File: src/rtl/output_delta_unit.sv
// rtl/output_delta_unit.sv - output-layer delta computation (a - y) * sp into a ping-pong delta buffer
module output_delta_unit #(
    parameter int n         = 8,
    parameter int z         = 8,
    parameter int fi        = 4,
    parameter int width     = 16,
    parameter int int_bits  = 5,
    parameter int frac_bits = 10,
    localparam int M        = z / fi,
    localparam int C        = n / M,
    localparam int CW       = (C > 1) ? $clog2(C) : 1
) (
    input  logic               clk,
    input  logic               reset,
    input  logic               in_valid,
    output logic               in_ready,
    input  logic [width*M-1:0] sigmoid_package,
    input  logic [width*M-1:0] sp_package,
    input  logic [width*M-1:0] y_package,
    output logic               out_valid,
    input  logic               rd_en,
    input  logic [CW-1:0]      rd_cycle,
    output logic [width*M-1:0] delta_package,
    input  logic               rd_release,
    output logic               sample_done
);

    if ((n % M) != 0 || (int_bits + frac_bits + 1) != width) begin : g_bad_params
        $error("output_delta_unit: inconsistent n/z/fi or fixed-point format");
    end

    function automatic logic [width-1:0] sat_sub(input logic [width-1:0] a, input logic [width-1:0] b);
        logic [width:0] d;
        d = {a[width-1], a} - {b[width-1], b};
        if (d[width] != d[width-1])
            sat_sub = d[width] ? {1'b1, {(width-1){1'b0}}} : {1'b0, {(width-1){1'b1}}};
        else
            sat_sub = d[width-1:0];
    endfunction

    // Floor-shifted product; the upper bits must be pure sign extension to fit in width bits.
    function automatic logic [width-1:0] mul_shift(input logic [width-1:0] d, input logic [width-1:0] sp);
        logic signed [2*width-1:0] p;
        logic signed [2*width-1:0] s;
        p = $signed({{width{d[width-1]}}, d}) * $signed({{width{sp[width-1]}}, sp});
        s = p >>> frac_bits;
        if ((&s[2*width-1:width-1]) || !(|s[2*width-1:width-1]))
            mul_shift = s[width-1:0];
        else
            mul_shift = s[2*width-1] ? {1'b1, {(width-1){1'b0}}} : {1'b0, {(width-1){1'b1}}};
    endfunction

    logic [1:0]         full_cnt;
    logic [1:0]         pend_cnt;
    logic [CW-1:0]      wr_cycle;
    logic [CW-1:0]      s1_addr;
    logic               wr_bank;
    logic               rd_bank;
    logic               s1_valid;
    logic               s1_last;
    logic [width*M-1:0] s1_diff;
    logic [width*M-1:0] s1_sp;
    logic [width*M-1:0] diff_next;
    logic [width*M-1:0] wr_data;
    logic [width*M-1:0] mem [0:(2**(CW+1))-1];

    logic accept;
    logic last_accept;
    logic release_ok;
    logic commit;

    assign in_ready    = (pend_cnt < 2'd2);
    assign out_valid   = (full_cnt != 2'd0);
    assign accept      = in_valid && in_ready;
    assign last_accept = accept && (wr_cycle == CW'(C - 1));
    assign release_ok  = rd_release && out_valid;
    assign commit      = s1_valid && s1_last;

    always_comb begin
        diff_next = '0;
        wr_data   = '0;
        for (int k = 0; k < M; k++) begin
            diff_next[k*width +: width] = sat_sub(sigmoid_package[k*width +: width], y_package[k*width +: width]);
            wr_data[k*width +: width]   = mul_shift(s1_diff[k*width +: width], s1_sp[k*width +: width]);
        end
    end

    always_ff @(posedge clk) begin
        if (s1_valid)
            mem[{wr_bank, s1_addr}] <= wr_data;
    end

    always_ff @(posedge clk or posedge reset) begin
        if (reset) begin
            s1_valid      <= 1'b0;
            s1_last       <= 1'b0;
            s1_addr       <= '0;
            s1_diff       <= '0;
            s1_sp         <= '0;
            wr_cycle      <= '0;
            wr_bank       <= 1'b0;
            rd_bank       <= 1'b0;
            full_cnt      <= 2'd0;
            pend_cnt      <= 2'd0;
            sample_done   <= 1'b0;
            delta_package <= '0;
        end else begin
            s1_valid <= accept;
            if (accept) begin
                s1_addr  <= wr_cycle;
                s1_last  <= last_accept;
                s1_diff  <= diff_next;
                s1_sp    <= sp_package;
                wr_cycle <= last_accept ? '0 : wr_cycle + CW'(1);
            end
            sample_done <= commit;
            if (commit)
                wr_bank <= ~wr_bank;
            if (release_ok)
                rd_bank <= ~rd_bank;
            // A sample is counted in pend_cnt at acceptance of its last beat, so commit only moves full_cnt.
            full_cnt <= full_cnt + {1'b0, commit} - {1'b0, release_ok};
            pend_cnt <= pend_cnt + {1'b0, last_accept} - {1'b0, release_ok};
            if (rd_en && out_valid)
                delta_package <= mem[{rd_bank, rd_cycle}];
        end
    end

endmodule

File: config.mk
export PLATFORM = ihp-sg13g2
export DESIGN_NAME = output_delta_unit
export DESIGN_NICKNAME = d
export VERILOG_FILES = /design/src/rtl/output_delta_unit.sv
export SDC_FILE = /design/constraint.sdc
export NUM_CORES = 2
export LEC_CHECK = 0
export ABC_AREA = 1
export BUFFER_PORTS_ARGS = -buffer_cell sg13g2_buf_1
export CORE_UTILIZATION = 30
export CTS_CLUSTER_DIAMETER = 80
export DETAILED_ROUTE_END_ITERATION = 10
export GPL_TIMING_DRIVEN = 0
export SETUP_SLACK_MARGIN = 0.1
export SLEW_MARGIN = 10
export SYNTH_ARGS = -nofsm -noshare
export SYNTH_HDL_FRONTEND = slang
export SYNTH_SLANG_ARGS = --single-unit
File: constraint.sdc
create_clock -name clk -period 7.05 [get_ports clk]
set_input_delay 0.3525 -clock clk [delete_from_list [all_inputs] [get_ports clk]]
set_output_delay 0.3525 -clock clk [all_outputs]
set_load 0.03 [all_outputs]
File: ihp-sg13g2_excerpts/config.mk
# From ihp-sg13g2/config.mk (excerpt)
# A value set with ?= is a default, which the design's own settings replace.
export DONT_USE_CELLS += \
sg13g2_lgcp_1 \
sg13g2_sighold \
sg13g2_slgcp_1 \
sg13g2_dfrbp_2
export IO_PLACER_V ?= Metal2
export IO_PLACER_H ?= Metal3
export CORE_MARGIN ?= 17.5
export PLACE_DENSITY ?= 0.65
export MIN_ROUTING_LAYER    ?= Metal2
export MAX_ROUTING_LAYER    ?= Metal5
File: ihp-sg13g2_excerpts/tech.lef
# From ihp-sg13g2/lef/sg13g2_tech.lef (excerpt)
LAYER Metal1
  TYPE ROUTING ;
  DIRECTION HORIZONTAL ;
  PITCH 0.42 ;
  WIDTH 0.16 ;
END Metal1
LAYER Metal2
  TYPE ROUTING ;
  DIRECTION VERTICAL ;
  PITCH 0.48 ;
  WIDTH 0.20 ;
END Metal2
LAYER Metal3
  TYPE ROUTING ;
  DIRECTION HORIZONTAL ;
  PITCH 0.42 ;
  WIDTH 0.20 ;
END Metal3
LAYER Metal4
  TYPE ROUTING ;
  DIRECTION VERTICAL ;
  PITCH 0.48 ;
  WIDTH 0.20 ;
END Metal4
LAYER Metal5
  TYPE ROUTING ;
  DIRECTION HORIZONTAL ;
  PITCH 0.42 ;
  WIDTH 0.20 ;
END Metal5
# From ihp-sg13g2/lef/sg13g2_stdcell.lef (excerpt)
SITE CoreSite
  CLASS CORE ;
  SIZE 0.48 BY 3.78 ;
END CoreSite
File: ihp-sg13g2_excerpts/setRC.tcl
# From ihp-sg13g2/setRC.tcl (excerpt)
# kohm/um and pF/um, for estimates until the routed wires are extracted.
set_layer_rc -layer Metal2 -resistance 2.53519E-03 -capacitance 1.69121E-04
set_layer_rc -layer Metal3 -resistance 1.54329E-03 -capacitance 1.82832E-04
set_layer_rc -layer Metal4 -resistance 6.31424E-04 -capacitance 1.66454E-04
set_layer_rc -layer Metal5 -resistance 6.84051E-04 -capacitance 8.57431E-05
set_wire_rc -signal -resistance 2.07259E-03 -capacitance 1.73072E-04
set_wire_rc -clock -resistance 2.48603E-03 -capacitance 1.44812E-04
File: ihp-sg13g2_excerpts/cells.lib
/* Parts of the Liberty data used for synthesis and timing (excerpt, values as in the source). It
   holds, for a selection of cell families, the type with the most instances after synthesis. Some
   cells of the worst setup path after layout are included. Delay tables are given for some arcs of
   that path, cut to the rows and columns near its slews and loads. Of an arc's conditions, only
   those that set its delay on the path are kept. Everything else is left out. */
/* ihp-sg13g2/lib/sg13g2_stdcell_typ_1p20V_25C.lib */
library (sg13g2_stdcell_typ_1p20V_25C) {
  delay_model : table_lookup;
  capacitive_load_unit (1,pf);
  leakage_power_unit : "1pW";
  time_unit : "1ns";
  voltage_unit : "1V";
  input_threshold_pct_fall : 50;
  input_threshold_pct_rise : 50;
  nom_temperature : 25;
  nom_voltage : 1.2;
  output_threshold_pct_fall : 50;
  output_threshold_pct_rise : 50;
  slew_lower_threshold_pct_fall : 20;
  slew_lower_threshold_pct_rise : 20;
  slew_upper_threshold_pct_fall : 80;
  slew_upper_threshold_pct_rise : 80;
  operating_conditions (sg13g2_stdcell_typ_1p20V_25C) {
    process : 1;
    temperature : 25;
    voltage : 1.2;
  }
  lu_table_template (TIMING_DELAY_7x7ds1) {
    variable_1 : input_net_transition;
    variable_2 : total_output_net_capacitance;
  }
  cell (sg13g2_a21oi_1) {
    area : 9.072;
    pin (Y) {
      direction : "output";
      function : "!((A1*A2)+B1)";
      max_capacitance : 0.3;
      timing () {
        related_pin : "B1";
        timing_sense : negative_unate;
        timing_type : combinational;
        when : "(A1 * !A2)";
        cell_rise (TIMING_DELAY_7x7ds1) {
          index_1 ("0.174, 0.3294");
          index_2 ("0.001, 0.0234");
          values ( \
            "0.0880628, 0.246723", \
            "0.110441, 0.306734" \
          );
        }
      }
    }
    pin (A1) {
      direction : "input";
      capacitance : 0.00301392;
      rise_capacitance : 0.00298592;
      fall_capacitance : 0.00304192;
    }
    pin (A2) {
      direction : "input";
      capacitance : 0.00304949;
      rise_capacitance : 0.00309582;
      fall_capacitance : 0.00300316;
    }
    pin (B1) {
      direction : "input";
      capacitance : 0.00287829;
      rise_capacitance : 0.0029488;
      fall_capacitance : 0.00280779;
    }
  }
  cell (sg13g2_buf_2) {
    area : 9.072;
    pin (X) {
      direction : "output";
      function : "A";
      max_capacitance : 0.6;
      timing () {
        related_pin : "A";
        timing_sense : positive_unate;
        timing_type : combinational;
        cell_rise (TIMING_DELAY_7x7ds1) {
          index_1 ("0.0186, 0.0966");
          index_2 ("0.001, 0.0468");
          values ( \
            "0.0560683, 0.126202", \
            "0.0935084, 0.164723" \
          );
        }
      }
    }
    pin (A) {
      direction : "input";
      capacitance : 0.00261926;
      rise_capacitance : 0.002663;
      fall_capacitance : 0.00257552;
    }
  }
  cell (sg13g2_inv_1) {
    area : 5.4432;
    cell_leakage_power : 63.0032;
    pin (Y) {
      direction : "output";
      function : "!(A)";
      max_capacitance : 0.3;
    }
    pin (A) {
      direction : "input";
      capacitance : 0.00286745;
      rise_capacitance : 0.0029192;
      fall_capacitance : 0.00281571;
    }
  }
  cell (sg13g2_nand2_1) {
    area : 7.2576;
    cell_leakage_power : 81.2456;
    pin (Y) {
      direction : "output";
      function : "!(A*B)";
      max_capacitance : 0.3;
    }
    pin (A) {
      direction : "input";
      capacitance : 0.00288593;
      rise_capacitance : 0.00292764;
      fall_capacitance : 0.00284422;
    }
    pin (B) {
      direction : "input";
      capacitance : 0.00297812;
      rise_capacitance : 0.00309603;
      fall_capacitance : 0.0028602;
    }
  }
  cell (sg13g2_nand2_2) {
    area : 10.8864;
    pin (Y) {
      direction : "output";
      function : "!(A*B)";
      max_capacitance : 0.6;
      timing () {
        related_pin : "A";
        timing_sense : negative_unate;
        timing_type : combinational;
        cell_rise (TIMING_DELAY_7x7ds1) {
          index_1 ("0.0966, 0.174");
          index_2 ("0.001, 0.0468");
          values ( \
            "0.0389719, 0.129352", \
            "0.0479238, 0.162963" \
          );
        }
      }
    }
    pin (A) {
      direction : "input";
      capacitance : 0.00559162;
      rise_capacitance : 0.00568422;
      fall_capacitance : 0.00549903;
    }
    pin (B) {
      direction : "input";
      capacitance : 0.00571313;
      rise_capacitance : 0.00595231;
      fall_capacitance : 0.00547395;
    }
  }
  cell (sg13g2_nor2_1) {
    area : 7.2576;
    cell_leakage_power : 82.9235;
    pin (Y) {
      direction : "output";
      function : "!(A+B)";
      max_capacitance : 0.3;
    }
    pin (A) {
      direction : "input";
      capacitance : 0.00304068;
      rise_capacitance : 0.00301218;
      fall_capacitance : 0.00306918;
    }
    pin (B) {
      direction : "input";
      capacitance : 0.00291906;
      rise_capacitance : 0.00299277;
      fall_capacitance : 0.00284534;
    }
  }
  cell (sg13g2_nor2b_2) {
    area : 12.7008;
    pin (Y) {
      direction : "output";
      function : "!(A+!B_N)";
      max_capacitance : 0.6;
      timing () {
        related_pin : "A";
        timing_sense : negative_unate;
        timing_type : combinational;
        cell_fall (TIMING_DELAY_7x7ds1) {
          index_1 ("0.0186, 0.0966, 0.174");
          index_2 ("0.001, 0.0468");
          values ( \
            "0.0200522, 0.0762119", \
            "0.0392955, 0.122412", \
            "0.0494213, 0.157155" \
          );
        }
      }
    }
    pin (A) {
      direction : "input";
      capacitance : 0.00567165;
      rise_capacitance : 0.00582798;
      fall_capacitance : 0.00551533;
    }
    pin (B_N) {
      direction : "input";
      capacitance : 0.00268047;
      rise_capacitance : 0.00272502;
      fall_capacitance : 0.00263592;
    }
  }
  cell (sg13g2_o21ai_1) {
    area : 9.072;
    pin (Y) {
      direction : "output";
      function : "!((A1+A2)*B1)";
      max_capacitance : 0.3;
      timing () {
        related_pin : "B1";
        timing_sense : negative_unate;
        timing_type : combinational;
        when : "(!A1 * A2)";
        cell_fall (TIMING_DELAY_7x7ds1) {
          index_1 ("0.0186, 0.0966, 0.174, 0.3294");
          index_2 ("0.001, 0.0234, 0.039");
          values ( \
            "0.0305325, 0.125421, 0.189685", \
            "0.0513187, 0.164905, 0.230136", \
            "0.0623565, 0.198658, 0.268314", \
            "0.0764785, 0.250706, 0.332275" \
          );
        }
      }
    }
    pin (A1) {
      direction : "input";
      capacitance : 0.00337155;
      rise_capacitance : 0.00346418;
      fall_capacitance : 0.00327892;
    }
    pin (A2) {
      direction : "input";
      capacitance : 0.0033406;
      rise_capacitance : 0.00352754;
      fall_capacitance : 0.00315366;
    }
    pin (B1) {
      direction : "input";
      capacitance : 0.00320963;
      rise_capacitance : 0.00329962;
      fall_capacitance : 0.00311964;
    }
  }
  cell (sg13g2_xnor2_1) {
    area : 14.5152;
    cell_leakage_power : 194.767;
    pin (Y) {
      direction : "output";
      function : "!(A^B)";
      max_capacitance : 0.3;
      timing () {
        related_pin : "B";
        timing_sense : non_unate;
        timing_type : combinational;
        cell_rise (TIMING_DELAY_7x7ds1) {
          index_1 ("0.0186, 0.0966");
          index_2 ("0.001, 0.0234");
          values ( \
            "0.04714, 0.18021", \
            "0.0754391, 0.216223" \
          );
        }
      }
    }
    pin (A) {
      direction : "input";
      capacitance : 0.00562179;
      rise_capacitance : 0.00565498;
      fall_capacitance : 0.0055886;
    }
    pin (B) {
      direction : "input";
      capacitance : 0.00508831;
      rise_capacitance : 0.00510961;
      fall_capacitance : 0.00506701;
    }
  }
}
Word-level counts from Yosys, hierarchy flattened. Memory sizes are Yosys's and may differ from the RTL's. A register that Yosys moved wholly into a read port is not among the register bits. Index checks and enable logic that the tools add are counted.

Bits in registers: 77. Bits in writable memories: 256. Memories: 1.

Reductions and logical operators: 14. Add/subtract/negate cells: 7. Magnitude comparators: 1. Multipliers: 2. Bitwise operators: 2. Equal/unequal tests: 3. Multiplexer cells: 11.

Memories: mem (words 8, width 32, read ports 1, clocked after memory_dff 1, write ports 1, RTL line 65) `logic [width*M-1:0] mem [0:(2**(CW+1))-1];`.

Operators with widths (count): two-way mux 16 bit (8); multiplier 16 x 16 -> 32 bit (2); subtractor 16 x 16 -> 17 bit (2); AND reduction 7 bit (2); OR reduction 7 bit (2); logical AND 1 bit (5); adder 2 x 1 -> 2 bit (2); subtractor 2 x 1 -> 2 bit (2); adder 2 x 1 -> 2 bit (second input constant) (1); equality test 2 bit (second input constant) (1); logical NOT 1 bit (2); logical OR 1 bit (2); less-than comparator 2 bit (second input constant) (1); two-way mux 1 bit (2); two-way mux 2 bit (1); inequality test 1 bit (2); NOT 1 bit (2); nonzero test 2 bit (1).

Logic depth before layout (Yosys ltp).
Word-level depth: 5. Depth in mapped cells: 58. Mapped depth without buffers: 54.

Least setup slack after synthesis. Ideal clock, no wire load.

Path type: register to register. Start: register s1_diff[6]. End: memory mem[1][10] in the netlist's numbering. Setup time: 0.118 ns. Path slack: 3.297 ns. Buffers on the path: 7. Data arrival time: 3.635 ns. Stages on the path, launching flop included: 40. Period minus slack after synthesis: 3.753 ns. Cells stage by stage: dfrbpq_1 -> buf_16 -> buf_16 -> nand2_1 -> xnor2_1 -> inv_1 -> a21oi_1 -> xnor2_1 -> xor2_1 -> xnor2_1 -> xor2_1 -> xnor2_1 -> xor2_1 -> xnor2_1 -> xor2_1 -> xor2_1 -> xor2_1 -> and2_1 -> [... 4 more ...] -> nor3_2 -> nand2_2 -> nand3_1 -> nand2_2 -> nand3_1 -> nand3_1 -> nand2_2 -> nand3_1 -> nand2_2 -> xnor2_1 -> buf_8 -> nand3_1 -> buf_8 -> buf_16 -> nand2_2 -> buf_8 -> nor2_2 -> nor2_2.

Word-level cells in the longest chain between the ends: 5.

Ends and longest elaborated chain: from (decl) (RTL line 61) `logic [width*M-1:0] s1_diff;`; from (signal assigned) (RTL line 112) `s1_diff <= diff_next;`; multiplier 16 x 16 -> 32 bit * (RTL line 45) `p = $signed({{width{d[width-1]}}, d}) * $signed({{width{sp[width-1]}}, sp});`; OR reduction 7 bit (RTL line 47) `if ((&s[2*width-1:width-1]) || !(|s[2*width-1:width-1]))`; logical NOT 1 bit (RTL line 47); logical OR 1 bit (RTL line 47); two-way mux 16 bit * (RTL line 47); to (decl) (RTL line 65).

Mark *: on every way between the ends. The rest lies on a longest branch, timed or not.

Worst setup path in the final report.
Start: register s1_diff[31]. End: memory mem[3][28] in the netlist's numbering.

Same word-level chain as after synthesis.

Cells and area after synthesis, for the excerpt's cell types.
Cells by type: nand2_1 (count 1074, area 7794.7 um^2); inv_1 (count 719, area 3913.7 um^2); nor2_1 (count 608, area 4412.6 um^2); xnor2_1 (count 576, area 8360.8 um^2); a21oi_1 (count 478, area 4336.4 um^2); o21ai_1 (count 296, area 2685.3 um^2); nand2_2 (count 230, area 2503.9 um^2); nor2b_2 (count 167, area 2121.0 um^2); buf_2 (count 30, area 272.2 um^2); other types (28) (count 2428, area 43851.9 um^2); total (count 6606, area 80252.4 um^2).

Worst setup path after layout, arc by arc. Extracted parasitics: loads include the wires, and delays are computed at the effective capacitance, not at the whole load.

Path type: register to register. Clock arrival at the launching flip-flop: 0.3130 ns.

Arcs: dfrbpq_1 (timing arc CLK -> Q, edges rise -> rise, wire delay to the input 0.0000 ns, input slew 0.0242 ns, fanout 1, load 0.0034 pF, arc delay 0.1659 ns); buf_1 (timing arc A -> X, edges rise -> rise, wire delay to the input 0.0000 ns, input slew 0.0256 ns, fanout 3, load 0.0222 pF, arc delay 0.1148 ns); buf_4 (timing arc A -> X, edges rise -> rise, wire delay to the input 0.0001 ns, input slew 0.0975 ns, fanout 3, load 0.0137 pF, arc delay 0.1234 ns); buf_1 (timing arc A -> X, edges rise -> rise, wire delay to the input 0.0001 ns, input slew 0.0337 ns, fanout 8, load 0.0554 pF, arc delay 0.2104 ns); inv_1 (timing arc A -> Y, edges rise -> fall, wire delay to the input 0.0014 ns, input slew 0.2298 ns, fanout 6, load 0.0463 pF, arc delay 0.2378 ns); a21oi_1 (timing arc B1 -> Y, edges fall -> rise, wire delay to the input 0.0014 ns, input slew 0.1814 ns, fanout 2, load 0.0103 pF, arc delay 0.1554 ns); o21ai_1 (timing arc B1 -> Y, edges rise -> fall, wire delay to the input 0.0001 ns, input slew 0.1288 ns, fanout 1, load 0.0072 pF, arc delay 0.0901 ns); xnor2_1 (timing arc B -> Y, edges fall -> rise, wire delay to the input 0.0001 ns, input slew 0.0748 ns, fanout 1, load 0.0064 pF, arc delay 0.1009 ns); buf_2 (timing arc A -> X, edges rise -> rise, wire delay to the input 0.0001 ns, input slew 0.0943 ns, fanout 3, load 0.0144 pF, arc delay 0.1131 ns); buf_1 (timing arc A -> X, edges rise -> rise, wire delay to the input 0.0001 ns, input slew 0.0420 ns, fanout 8, load 0.0443 pF, arc delay 0.1835 ns); xor2_1 (timing arc A -> X, edges rise -> rise, wire delay to the input 0.0007 ns, input slew 0.1853 ns, fanout 3, load 0.0274 pF, arc delay 0.2913 ns); buf_8 (timing arc A -> X, edges rise -> rise, wire delay to the input 0.0005 ns, input slew 0.2519 ns, fanout 3, load 0.0153 pF, arc delay 0.1421 ns); [... 20 more ...]; nand2_2 (timing arc A -> Y, edges fall -> rise, wire delay to the input 0.0001 ns, input slew 0.1183 ns, fanout 1, load 0.0059 pF, arc delay 0.0518 ns); xnor2_1 (timing arc B -> Y, edges rise -> rise, wire delay to the input 0.0000 ns, input slew 0.0404 ns, fanout 1, load 0.0158 pF, arc delay 0.1443 ns); buf_8 (timing arc A -> X, edges rise -> rise, wire delay to the input 0.0004 ns, input slew 0.1592 ns, fanout 2, load 0.0338 pF, arc delay 0.1265 ns); buf_1 (timing arc A -> X, edges rise -> rise, wire delay to the input 0.0004 ns, input slew 0.0356 ns, fanout 8, load 0.0673 pF, arc delay 0.2431 ns); nand2_2 (timing arc B -> Y, edges rise -> fall, wire delay to the input 0.0004 ns, input slew 0.2779 ns, fanout 1, load 0.0104 pF, arc delay 0.1135 ns); buf_8 (timing arc A -> X, edges fall -> fall, wire delay to the input 0.0002 ns, input slew 0.0702 ns, fanout 6, load 0.0435 pF, arc delay 0.1024 ns); buf_8 (timing arc A -> X, edges fall -> fall, wire delay to the input 0.0010 ns, input slew 0.0322 ns, fanout 3, load 0.0184 pF, arc delay 0.0756 ns); buf_1 (timing arc A -> X, edges fall -> fall, wire delay to the input 0.0002 ns, input slew 0.0227 ns, fanout 8, load 0.0497 pF, arc delay 0.1682 ns); nand2_2 (timing arc A -> Y, edges fall -> rise, wire delay to the input 0.0004 ns, input slew 0.1581 ns, fanout 1, load 0.0267 pF, arc delay 0.1072 ns); buf_8 (timing arc A -> X, edges rise -> rise, wire delay to the input 0.0010 ns, input slew 0.0885 ns, fanout 8, load 0.0780 pF, arc delay 0.1194 ns); nor2b_2 (timing arc A -> Y, edges rise -> fall, wire delay to the input 0.0019 ns, input slew 0.0526 ns, fanout 1, load 0.0082 pF, arc delay 0.0391 ns); nor2b_2 (timing arc A -> Y, edges fall -> rise, wire delay to the input 0.0001 ns, input slew 0.0342 ns, fanout 1, load 0.0063 pF, arc delay 0.0509 ns).

Data arrival time: 5.7780 ns. Required time: 7.2304 ns. Path slack: 1.4524 ns.

==> run metrics <==
chip width=552.2 µm; cell family with most CP delay=buffers and inverters; Worst Tran Pin Value=0.4965 ns; max-fanout violation count=0; top-count cell post-synth=nand2_1; insertion delay to the later sink of the worst-skew pair=around 0.31 ns; Slowest-stage cell, CP=xor2_1; P&R area growth vs syn=9.848%; Die Ht=552.2 µm; cts repair resizes=0; Yosys top cell area share=0.2228; site row count=136; final setup fails=0; antenna cells=0; global route overflow=0; DRT iter0 DRCs=2264; syn_area_per_cell=12.15 µm²; fin nets=7405; CP Buf/Inv Count=14; CP startpoint kind=flop; overall routing resource usage=0.07781; top cells by area, synth=dfrbpq_1 (22%), xnor2_1 (10%), nand2_1 (9.7%), xor2_1 (7.2%), nor2_1 (5.5%); ys flop type=dfrbpq_1; final period utilization=0.7940; PnR worst setup slack=1.452 ns; Yosys top cell by area=dfrbpq_1; routability congestion estimate=0.4881; final WL=186700 µm; final-report hold violation count=0; crit-path max FO=8; Post-Synthesis Cells=6606; status=complete, no violations; largest net degree at the start of global routing=9; first-pass GRT wire length=around 280000 µm; max cap viols=0; share of post-route cells with drive strength above 1=0.1302; Setup crit end kind=flop; core footprint=265800 µm²; class of the most critical setup path=flop to flop; worst clock skew=~0.015 ns; Top Ports=between 100 and 150; Slew headroom=0.8020; clk root buf=buf_16; Tap Count=0; Routed wire per std cell=25.51 µm; initial antenna violation count=1; Initial Util=0.3020; #FFs+latches synth=365; die area=about 300000 µm²; Worst EP arrival=5.78 ns; CTS max path bufs=3; worst path required time=7.23 ns; IO Port Bufs=136; HP Class=primary input to flop; clock sink total=around 370; CTS tree=done; CP dominant cell by count=nand2_2; Seq/Total Area, Yosys=0.2228; Period minus WS final=5.598 ns; yosys warns=1; Antenna Nets Post-Route=0; drt pass-1 iters=5; pre-CTS setup slack=1.453 ns; # Post-CTS Setup Buffers=0; Reg clk slew, reported paths=~0.02 ns; via count of the first global-routing pass=41170; H-tree Lvls=3; f_max=178.6 MHz; hold buffers post-CTS=0; vias per cell=around 5.7; dpl hpwl=~160000 µm; RSZ-0062 raised after global routing=false; total CTS buffers=62; commonest cells in the synthesized netlist=nand2_1 (1074), inv_1 (719), nor2_1 (608), xnor2_1 (576), a21oi_1 (478); setup tns final=0 ns; mapped cell area=80250 µm²; DRC Markers=0; Slew Viols, Final=0; CP peak stage delay=0.29 ns; Yosys cell types=37; via count=41660; fillcell total=between 15000 and 20000
## through the flow
step                      cell area, µm²  hold slack (ns)    util  instances
after floorplan                    82110           0.2584       -       6861
after global placement             83090           0.2722  0.3127       6997
after detailed placement           84840           0.2808  0.3192       7238
after CTS                          88160           0.1313  0.3317       7317
after global routing               88160           0.1152  0.3317       7317
final                              88160           0.2159  0.3317       7317
## final timing paths
check / start / end / slack (ns) / cells after the start
setup reg to reg: s1_diff[31] / mem[3][28] / 1.45 / 43
max in group asynchronous: reset / s1_diff[4] / 5.37 / 7
setup / recovery: s1_diff[31] / mem[3][28] / 1.45 / 43
hold / removal: sp_package[12] / s1_sp[12] / 0.22 / 3
min in group asynchronous: reset / delta_package[3] / 0.85 / 4
hold reg to reg: pend_cnt[0] / pend_cnt[0] / 0.29 / 1
## area by class of cell
type / instances / area [µm²] / area share
timing repair buffer: 377 / 2736 / 0.03104
sequential: 365 / 17880 / 0.2028
clock buffer: 73 / 3268 / 0.03707
inverter: 744 / 4148 / 0.04705
tie: 256 / 1858 / 0.02108
buffer: 349 / 7165 / 0.08128
multi-input combinational: 5147 / 51050 / 0.5791
clock inverter: 6 / 48.99 / 0.0005557
## layer usage
layer | GRT usage | wire length (µm) | up-vias
Metal5 | 0.0003000 | 435 | -
Metal4 | 0.005024 | 9468 | 30
Metal3 | 0.1288 | 82940 | 1157
Metal2 | 0.1817 | 93810 | 18650
Metal1 | - | - | 21820
## cell usage in the layout, fill, tap and decap left out, drive strengths merged, types with 124 or more instances in the layout
master,Yosys,routed
nand2,1304,1304
nor2,801,801
buf,342,792
inv,744,750
xnor2,576,576
a21oi,488,488
xor2,399,399
dfrbpq,365,365
nor2b,364,364
nand3,358,358
o21ai,296,296
tiehi,1,256
nand2b,211,211
and2,124,124
## cell families (layout without fill, tap and decap cells)
group / Yosys count / in the layout / share of synthesized area
and+or+nand+nor: 3225 / 3225 / 0.3453
buffers and inverters: 1093 / 1549 / 0.1410
xor gates and xnor gates: 975 / 975 / 0.1763
AOI/OAI and AO/OA: 937 / 937 / 0.1122
DFF: 365 / 365 / 0.2228
muxes: 10 / 10 / 0.002261
other: 1 / 256 / 0.00009043
## state kept, by name, indices dropped and copies added, names as in the netlist
| signal | cells |
|---|---|
| s1_addr | 2 |
| pend_cnt | 2 |
| s1_last | 1 |
| wr_bank | 1 |
| rd_bank | 1 |
| s1_valid | 1 |
| mem | 256 |
| full_cnt | 2 |
| delta_package | 32 |
| sample_done | 1 |
| wr_cycle | 2 |
| s1_diff | 32 |
| s1_sp | 32 |
## worst min-delay path: cells and delay by family
family,cells,cell delay (ns)
AOI/OAI and AO/OA,1,0.03
buffers and inverters,1,0.05
and+or+nand+nor,1,0.06
Power is not shown: default switching activity piles up to over one toggle a cycle in this logic, so the estimate is an artifact.
